===== config.mk =====
export PLATFORM = asap7
export DESIGN_NAME = commit_ctrl
export DESIGN_NICKNAME = d
export VERILOG_FILES = /design/src/rtl/commit_ctrl.sv
export SDC_FILE = /design/constraint.sdc
export NUM_CORES = 1
export LEC_CHECK = 0
export BUFFER_PORTS_ARGS = -buffer_cell BUFx2_ASAP7_75t_R
export CAP_MARGIN = 20
export CORE_AREA = 1 1 13.4 13.6
export CORNER = TC
export DETAILED_ROUTE_END_ITERATION = 8
export DIE_AREA = 0 0 14.4 14.6
export GPL_ROUTABILITY_DRIVEN = 1
export GPL_TIMING_DRIVEN = 1
export PLACE_DENSITY_LB_ADDON = 0.3
export SETUP_SLACK_MARGIN = 10.0
export SKIP_LAST_GASP = 1
export SYNTH_ARGS = -nofsm -noshare
export SYNTH_HDL_FRONTEND = slang
export SYNTH_SLANG_ARGS = --single-unit

===== constraint.sdc =====
# times in ps, capacitances in fF
create_clock -name clk_in -period 331 [get_ports clk_in]
set_clock_uncertainty 5 [all_clocks]
set_input_delay 33.1 -clock clk_in [delete_from_list [all_inputs] [get_ports clk_in]]
set_output_delay 33.1 -clock clk_in [all_outputs]
set_load 1 [all_outputs]

===== src/rtl/commit_ctrl.sv =====
// commit_ctrl: in-order retirement sequencer at the ROB head.
// Retires at most one entry per cycle: issues register-file writes, hands
// stores to the load/store buffer, raises flush/redirect on a mispredicted
// branch or jump, and latches halt.
//
// Handshake: head_pop is a combinational dequeue strobe. The ROB must treat
// the head entry as consumed at the next rising edge of clk_in whenever
// head_pop=1. head_pop is never asserted while rdy_in=0 or rst_in=1.
module commit_ctrl #(
    parameter int ROB_W = 5,
    parameter int REG_W = 5
) (
    input  logic             clk_in,
    input  logic             rst_in,
    input  logic             rdy_in,
    input  logic             head_valid,
    input  logic             head_ready,
    input  logic [2:0]       head_type,
    input  logic [REG_W-1:0] head_rd,
    input  logic [31:0]      head_value,
    input  logic [ROB_W-1:0] head_id,
    input  logic             head_mispredict,
    input  logic [31:0]      head_target,
    output logic             head_pop,
    output logic             rf_write_en,
    output logic [REG_W-1:0] rf_reg_id,
    output logic [ROB_W-1:0] rf_rob_id,
    output logic [31:0]      rf_value,
    output logic             store_commit_en,
    output logic [ROB_W-1:0] store_commit_id,
    input  logic             store_done,
    output logic             flush_out,
    output logic [31:0]      redirect_pc,
    output logic             halt_out,
    output logic [31:0]      commit_count,
    output logic [1:0]       dbg_state
);

    typedef enum logic [1:0] {
        S_IDLE       = 2'd0,
        S_WAIT_STORE = 2'd1,
        S_FLUSH      = 2'd2,
        S_HALT       = 2'd3
    } state_t;

    localparam logic [2:0] T_STORE  = 3'd1;
    localparam logic [2:0] T_BRANCH = 3'd2;
    localparam logic [2:0] T_JUMP   = 3'd3;
    localparam logic [2:0] T_HALT   = 3'd4;

    state_t           r_state;
    logic             r_rf_write_en;
    logic [REG_W-1:0] r_rf_reg_id;
    logic [ROB_W-1:0] r_rf_rob_id;
    logic [31:0]      r_rf_value;
    logic             r_store_commit_en;
    logic [ROB_W-1:0] r_store_commit_id;
    logic             r_flush_out;
    logic [31:0]      r_redirect_pc;
    logic             r_halt_out;
    logic [31:0]      r_commit_count;

    logic w_head_go;
    logic w_is_store;
    logic w_is_branch;
    logic w_is_jump;
    logic w_is_halt;
    logic w_is_alu;
    logic w_writes_rd;
    logic w_flushes;
    logic w_pop_idle;
    logic w_pop_store;

    // Head decode; type codes 5-7 fall through to ALU.
    assign w_head_go   = head_valid && head_ready;
    assign w_is_store  = (head_type == T_STORE);
    assign w_is_branch = (head_type == T_BRANCH);
    assign w_is_jump   = (head_type == T_JUMP);
    assign w_is_halt   = (head_type == T_HALT);
    assign w_is_alu    = !(w_is_store || w_is_branch || w_is_jump || w_is_halt);
    assign w_writes_rd = (w_is_alu || w_is_jump) && (head_rd != '0);
    assign w_flushes   = (w_is_branch || w_is_jump) && head_mispredict;

    // Stores only dequeue once the LSB reports completion.
    assign w_pop_idle  = (r_state == S_IDLE) && w_head_go && !w_is_store;
    assign w_pop_store = (r_state == S_WAIT_STORE) && store_done;
    assign head_pop    = rdy_in && !rst_in && (w_pop_idle || w_pop_store);

    // Retirement FSM with registered outputs; pulses clear unless re-asserted.
    always_ff @(posedge clk_in) begin
        if (rst_in) begin
            r_state           <= S_IDLE;
            r_rf_write_en     <= 1'b0;
            r_rf_reg_id       <= '0;
            r_rf_rob_id       <= '0;
            r_rf_value        <= '0;
            r_store_commit_en <= 1'b0;
            r_store_commit_id <= '0;
            r_flush_out       <= 1'b0;
            r_redirect_pc     <= '0;
            r_halt_out        <= 1'b0;
            r_commit_count    <= '0;
        end else if (rdy_in) begin
            r_rf_write_en     <= 1'b0;
            r_store_commit_en <= 1'b0;
            r_flush_out       <= 1'b0;
            if (head_pop) begin
                r_commit_count <= r_commit_count + 32'd1;
            end
            case (r_state)
                S_IDLE: begin
                    if (w_head_go) begin
                        if (w_is_store) begin
                            r_store_commit_en <= 1'b1;
                            r_store_commit_id <= head_id;
                            r_state           <= S_WAIT_STORE;
                        end else if (w_is_halt) begin
                            r_halt_out <= 1'b1;
                            r_state    <= S_HALT;
                        end else begin
                            if (w_writes_rd) begin
                                r_rf_write_en <= 1'b1;
                                r_rf_reg_id   <= head_rd;
                                r_rf_rob_id   <= head_id;
                                r_rf_value    <= head_value;
                            end
                            if (w_flushes) begin
                                r_flush_out   <= 1'b1;
                                r_redirect_pc <= head_target;
                                r_state       <= S_FLUSH;
                            end
                        end
                    end
                end
                S_WAIT_STORE: begin
                    if (store_done) begin
                        r_state <= S_IDLE;
                    end
                end
                S_FLUSH: begin
                    r_state <= S_IDLE;
                end
                S_HALT: begin
                    r_state <= S_HALT;
                end
                default: begin
                    r_state <= S_IDLE;
                end
            endcase
        end
    end

    assign rf_write_en     = r_rf_write_en;
    assign rf_reg_id       = r_rf_reg_id;
    assign rf_rob_id       = r_rf_rob_id;
    assign rf_value        = r_rf_value;
    assign store_commit_en = r_store_commit_en;
    assign store_commit_id = r_store_commit_id;
    assign flush_out       = r_flush_out;
    assign redirect_pc     = r_redirect_pc;
    assign halt_out        = r_halt_out;
    assign commit_count    = r_commit_count;
    assign dbg_state       = r_state;

endmodule


==> out/results.ini, run 1 <==
[timing]
clock.fmax_mhz = 3191
period_minus_slack_ps = 313.3
hold_viol = 0
rsz0062_at_grt = false
setup_viol = 0
maxSlewHeadroom = 0.4557
fin_crit_sh = 0.9467
worst_pin_slew_ps = 174.2
holdWs_ps = 5.643
tns_ps = 0
report.final.slew_viol_count = 0

[route]
routedWlPerCell_um = 1.812
drt_iter0_drc = 149
ant_nets = 0
vias = 6868
first_pass_iters = 3
drc_errors = 0
drt-vias-per-instance = 6.431
drt-total-wl_mm = 1.935

[die]
initial_utilization = 0.5046
pin_count = 202
chipHeight_um = 14.60
rows = 46
die_w_um = 14.40
coreArea_um2 = 153.6
dieArea_um2 = 210.2

[setup_path]
critPathCaptureType = flop
reg2reg_slack_ps = 18
cp-start-kind = flop
criticalPathCategory = flop to flop
rr_endpoint = redirect_pc[9]
cp_max_fo = 65
critPathArrivalTime_ps = 376
reg2reg_from = dbg_state[0]
reg2regPathDepth = 6
crit_required_ps = 394

[grt]
grt_max_degree = 107
first_global_vias = 6781
grt_overflow = 0
grt_pass1_wl_mm = 3.078
grt_use_total = 0.1129

[clock_network]
cts_tree = built
clock_latency_ps = 82
cts.sinks = 117
cts.clk_slew.worst_paths_ps = 14
cts_root_buf = BUFx4
htreeDepth = 4
clock_path_buffers = 2
cts_buffers = 17

[power]
power.total_mw = 1.136
leakagePower_nw = 111.5
power_density_nw_per_um2 = 10240
max-vdd-ir-drop_uv = 4893

[yosys]
yosys_register_bits = 117
synth-compound-area-share = 0.2134
synthCells = 617
synth-adder-area-share = 0
synth_cell_type_count = 29
avgSynthCellArea_um2 = 0.1256
synth-xor-area-share = 0.01035
syn_area_um2 = 77.49
synth-simple-area-share = 0.2201
synth_comb_area_leader = simple AND/OR/NAND/NOR gates
yosysWarnings = 1
yosysSeqAreaShare = 0.4403
synth_nets = 701

[placement]
gp_congestion = 0.5927
io_buffers = 201
place_inst = 883
hpwl_mm = 1.276

[final_layout]
area_growth_pct = 43.18
final_nets = 1047
num_antenna_cells = 0
final_common_cell = BUFx2
drive_above_1_share = 0.5482
layout_common_cells = BUFx2 (353), INVx1 (126), DFFHQNx1 (117), NAND2x1 (84), OA211x2 (83)
stdcell_count = 1068

[hold_path]
hold_class = input port to flop
hold_depth = 4
min_from = head_type[1]
worstHoldEndpoint = dbg_state[0]

[job]
maxCapViolations = 0

[run_status]
run_status = complete, no violations

## cells by family after synthesis
group                     Yosys count
buffers and inverters             170
AOI/OAI and AO/OA                 144
and+or+nand+nor                   181
xor gates and xnor gates            5
DFF                               117
## cell usage after synthesis
master	count	area share
BUFx6f	2	0.0038
NAND2x1	84	0.095
OR5x2	1	0.0017
OA211x2	83	0.12
OR4x1	20	0.026
BUFx4f	1	0.0015
AND2x2	7	0.0079
BUFx3	8	0.0090
INVx4	1	0.0011
OR2x2	2	0.0023
DFFHQNx1	117	0.44
OR3x1	16	0.018
AND5x1	2	0.0030
AND3x2	1	0.0013
XOR2x2	2	0.0041
BUFx2	30	0.028
OR5x1	7	0.011
NOR2x1	13	0.015
NOR3x1	8	0.017
OA21x2	30	0.040
AND3x1	18	0.020
OAI21x1	12	0.018
AO21x1	6	0.0068
AND4x1	2	0.0026
AOI21x1	10	0.015
AO211x2	1	0.0030
XNOR2x2	3	0.0062
INVx1	128	0.072
AO31x2	2	0.0060
## how the worst max path moves through the flow
stage / slack [ps] / endpoint / cells after the start / from
after floorplan: 31 / commit_count[26] / 7 / commit_count[9]
after global placement: 28 / commit_count[25] / 6 / commit_count[10]
after detailed placement: 23 / commit_count[25] / 6 / commit_count[10]
after CTS: 15 / head_pop / 5 / dbg_state[0]
after global routing: 11 / head_pop / 4 / dbg_state[0]
final: 18 / redirect_pc[9] / 6 / dbg_state[0]
## state kept, by name, summed over array words and instances (netlist names)
signal           count
flush_out            1
rf_value            32
rf_write_en          1
commit_count        32
dbg_state            2
rf_reg_id            5
rf_rob_id            5
store_commit_en      1
halt_out             1
store_commit_id      5
redirect_pc         32
## worst max-delay path: stages (launching register included)
cell and delay (ps):
DFFHQNx1 67, AND4x1 49, NAND2x1 19, OR4x1 44
BUFx10 35, NAND2x1 25, OA211x2 30
## layer usage
layer | vias to the layer above | wire [um] | track usage
M1 | 2731 | - | -
M4 | 142 | 229 | 0.05926
M5 | 0 | 116 | 0.04644
M2 | 3533 | 626 | 0.2088
M3 | 462 | 963 | 0.2366
M6 | 0 | 0 | 0
M7 | - | 0 | 0
## where the power goes
part | switching [mW] | total (mW) | internal [mW]
Clock | 0.183 | 0.592 | 0.409
Combinational | 0.0419 | 0.103 | 0.0615
Sequential | 0.00642 | 0.440 | 0.434
Total | 0.231 | 1.14 | 0.904
## cell type report
cell class	instances	area [um^2]
timing repair buffer	368	27.34
tap	92	2.683
sequential	117	34.12
fill	709	42.63
inverter	129	5.715
clock inverter	5	0.3937
clock buffer	27	6.313
multi-input combinational	330	34.39
## per-stage QoR
stage / area (um^2) / setup WS (ps) / utilization
floorplan: 77.49 / 31.08 / -
global placement: 93.06 / 27.92 / 0.6059
detailed placement: 93.06 / 23.19 / 0.6059
CTS: 110.9 / 15.07 / 0.7223
global route: 111.0 / 10.51 / 0.7224
finish: 111.0 / 17.65 / 0.7224
## timing repair
action,4_1_cts,5_1_grt
hold buffers,152,0
gates resized for setup,0,1
setup buffers,1,0
hold endpoints to repair,89,0
pin swaps,1,0
setup endpoints to repair,1,1
Note: power is estimated with default switching activity, not from simulation.
==> inputs of run 2 (changes only) <==
- CORE_AREA: 1 1 13.4 13.6 -> 1 1 12.9 13.1
- DIE_AREA: 0 0 14.4 14.6 -> 0 0 13.9 14.1
- clock period: 331 -> 370 ps (I/O delays scaled with it)
==> out/results.ini, run 2 (synthesis results as in run 1) <==
[timing]
report.final.slew_viol_count = 0
setup_viol = 0
maxSlewHeadroom = 0.2455
rsz0062_at_grt = false
hold_viol = 0
clock.fmax_mhz = 3006
worst_pin_slew_ps = 241.4
fin_crit_sh = 0.8990
tns_ps = 0
period_minus_slack_ps = 332.6

[final_layout]
layout_common_cells = BUFx2 (354), INVx1 (127), DFFHQNx1 (117), NAND2x1 (84), OA211x2 (83)
nFillCells = 620
multiInputGateArea_um2 = 34.39
final_nets = 1040
final_area_um2 = 108.8
drive_above_1_share = 0.5434
num_antenna_cells = 0
ff_latch_area_um2 = 34.12
final_common_cell = BUFx2
area_growth_pct = 40.43

[setup_path]
crit_required_ps = 432
critPathCaptureType = flop
path_common_cell = NAND2x1
max_stage_delay_ps = 64
critPathBufInv = 1
cp_top_family = simple AND/OR/NAND/NOR gates
path_cells = AND4x1 -> NAND2x1 -> OR3x1 -> BUFx10 -> NAND2x1 -> OA211x2
cp_max_fo = 85
criticalPathCategory = flop to flop
critPathSlowestCell = DFFHQNx1
cp-start-kind = flop
critPathArrivalTime_ps = 395

[placement]
io_buffers = 201
hpwl_mm = 1.233
placed_area_um2 = 92.28
gp_congestion = 0.5706

[route]
drt_iter0_drc = 157
drt-total-wl_mm = 1.930
drt-vias-per-instance = 6.537
drc_errors = 0
first_pass_iters = 4
routedWlPerCell_um = 1.828
vias = 6903
ant_nets = 0

[grt]
grt_use_total = 0.1202
grt_max_degree = 107
grt_overflow = 0
first_global_vias = 6729
grt_pass1_wl_mm = 3.047

[power]
max-vdd-ir-drop_uv = 3130
power_density_nw_per_um2 = 8452
combPwrFrac = 0.100
power_frac_clock = 0.471
switchingPower_mw = 0.1958
leakagePower_nw = 107.7
p_seq_frac = 0.429
power_switching_share = 0.2129
p_int_mw = 0.7238

[clock_network]
cts_buffers = 17
cts.clk_slew.worst_paths_ps = 13
cts_root_buf = BUFx4
htreeDepth = 4
clock_latency_ps = 82
clock_path_buffers = 2
cts.sinks = 117
cts_tree = built
cts_resized = 0

[run_status]
run_status = complete, no violations

[die]
initial_utilization = 0.5516
die_w_um = 13.90
chipHeight_um = 14.10
pin_count = 202
rows = 44
coreArea_um2 = 140.5
dieArea_um2 = 196.0

[job]
maxCapViolations = 0

[hold_path]
hold_class = input port to flop

==> run 2: layer usage <==
layer  vias up  wire length [um]  track usage
M7           -                 0            0
M6           0                 0            0
M5           0               114      0.04865
M4         154               214      0.05949
M3         476               985       0.2588
M2        3557               616       0.2186
M1        2716                 -            -
==> run 2: area by class of cell <==
cell class | count | area share
multi-input combinational | 330 | 0.3161
sequential | 117 | 0.3135
inverter | 129 | 0.05238
clock buffer | 26 | 0.04595
tap | 88 | 0.02358
timing repair buffer | 361 | 0.2452
clock inverter | 5 | 0.003349
==> run 2: repair_timing <==
item | 4_1_cts | 5_1_grt
hold endpoints to repair | 86 | 11
hold buffers | 144 | 7
setup buffers | 0 | 2
setup endpoints to repair | 0 | 1
==> run 2: final timing paths <==
| path | startpoint | endpoint | slack [ps] | depth (start not counted) |
|---|---|---|---|---|
| worst min-delay path | store_done | dbg_state[0] | 7 | 4 |
| worst min register to register | commit_count[2] | commit_count[2] | 62 | 1 |
| worst max register to register | dbg_state[0] | rf_value[12] | 37 | 6 |
| worst max-delay path | dbg_state[0] | rf_value[12] | 37 | 6 |
==> run 2: metrics by stage <==
stage	power, mW	util	hold WS [ps]	setup WS [ps]	instances
3_5_place_dp	0.4682	0.6568	60.21	46.88	872
4_1_cts	0.9197	0.7697	0.01908	18.09	1047
5_1_grt	0.9396	0.7746	3.084	30.32	1056
2_1_floorplan	0.4420	-	51.40	70.08	617
6_report	0.9197	0.7746	7.186	37.36	1056
3_3_place_gp	0.4675	0.6568	58.34	49.48	872
==> run 2: worst min-delay path, stage by stage <==
cell     delay [ps]
BUFx2            15
AND2x2           26
AOI21x1          11
OA21x2           17
==> run 2: power groups by stage <==
stage | clock network (mW) | registers, mW | logic [mW]
final | 0.433 | 0.395 | 0.0923
after global routing | 0.449 | 0.394 | 0.0962
after CTS | 0.436 | 0.394 | 0.0887
after detailed placement | 0 | 0.405 | 0.0631
after global placement | 0 | 0.405 | 0.0625
after floorplan | 0 | 0.405 | 0.0374
==> inputs of run 3 (changes only) <==
- CAP_MARGIN: 20 -> not set
- CORE_AREA: 1 1 12.9 13.1 -> 1 1 15.1 15.3
- DIE_AREA: 0 0 13.9 14.1 -> 0 0 16.1 16.3
==> out/results.ini, run 3 (synthesis results as in run 1) <==
[route]
drt_iter0_drc = 216
vias = 6690
drc_errors = 0
first_pass_iters = 4
routedWlPerCell_um = 1.753
drt-total-wl_mm = 1.884
ant_nets = 0
drt-vias-per-instance = 6.223

[die]
chipHeight_um = 16.30
initial_utilization = 0.3931
dieArea_um2 = 262.4
rows = 52
die_w_um = 16.10
coreArea_um2 = 197.1
pin_count = 202

[clock_network]
cts.clk_slew.worst_paths_ps = 15
cts.sinks = 117
clock_latency_ps = 83
cts_tree = built
htreeDepth = 4
cts_buffers = 17
cts_resized = 0
cts_root_buf = BUFx4
clock_path_buffers = 2

[timing]
rsz0062_at_grt = false
fin_crit_sh = 0.9020
setup_viol = 0
report.final.slew_viol_count = 0
setup_slack_ps = 36.26
clock.fmax_mhz = 2996
hold_viol = 0
tns_ps = 0
worst_pin_slew_ps = 188.0
period_minus_slack_ps = 333.7
holdWs_ps = 4.179
maxSlewHeadroom = 0.4126

[final_layout]
final_area_um2 = 111.3
final_common_cell = BUFx2
layout_common_cells = BUFx2 (352), INVx1 (127), DFFHQNx1 (117), NAND2x1 (84), OA211x2 (83)
num_antenna_cells = 0
fin_util = 0.5645
final_nets = 1042
area_growth_pct = 43.59
stdcell_count = 1075
drive_above_1_share = 0.5448

[power]
p_seq_frac = 0.395
power_frac_clock = 0.513
p_int_mw = 0.7630
power_density_nw_per_um2 = 8941
switchingPower_mw = 0.2318
combPwrFrac = 0.092
leakagePower_nw = 109.7
max-vdd-ir-drop_uv = 3490
power_switching_share = 0.2329
power.total_mw = 0.9949

[setup_path]
cp-start-kind = flop
crit_start = dbg_state[0]
reg2reg_from = dbg_state[0]
cp_max_fo = 85
crit_required_ps = 433
critPathCaptureType = flop
reg2regPathDepth = 6
criticalPathCategory = flop to flop
critPathArrivalTime_ps = 397

[hold_path]
hold_class = input port to flop
hold_depth = 4
min_from = store_done

[grt]
grt_overflow = 0
grt_use_total = 0.08779
grt_max_degree = 107
first_global_vias = 6444
grt_pass1_wl_mm = 3.013

[run_status]
run_status = complete, no violations

[job]
maxCapViolations = 0

[placement]
io_buffers = 201
placed_area_um2 = 92.92
place_inst = 890
place_ws_ps = 56.68
gp_congestion = 0.5718
hpwl_mm = 1.233

[run 3: worst paths after layout]
path                           to  slack [ps]
setup / recovery     rf_value[29]          36
hold reg to reg   commit_count[2]          61
hold / removal       dbg_state[0]           4
setup reg to reg     rf_value[29]          36
[run 3: layout make-up]
type	count	area, um^2
inverter	129	5.701
timing repair buffer	363	26.86
sequential	117	34.12
tap	104	3.033
multi-input combinational	330	34.39
clock inverter	9	1.881
fill	980	85.85
clock buffer	23	5.293
[run 3: layer usage]
layer	track usage	share of wire	vias to the layer above	wire, um
M1	-	-	2721	-
M4	0.05395	0.12	118	227
M2	0.1876	0.38	3437	723
M5	0.02769	0.047	0	88
M6	0	0	0	0
M3	0.1630	0.45	414	844
M7	0	0	-	0
[run 3: critical path, cell delays in order, from the launching register on]
cell and delay, ps:
DFFHQNx1 64, AND4x1 47, NAND2x1 19, OR3x1 34
BUFx6f 36, NAND2x1 32, OA211x2 32
[run 3: what timing repair did]
item | CTS | global route
hold endpoints to repair | 85 | 0
hold buffers | 151 | 0
setup endpoints to repair | 0 | 1
setup buffers | 0 | 2
[run 3: power by group through the flow]
stage | Combinational (mW) | Clock [mW] | Sequential, mW
after floorplan | 0.0374 | 0 | 0.405
final | 0.0917 | 0.510 | 0.393
after global placement | 0.0634 | 0 | 0.405
after detailed placement | 0.0638 | 0 | 0.405
after global routing | 0.0963 | 0.529 | 0.393
after CTS | 0.0906 | 0.516 | 0.393
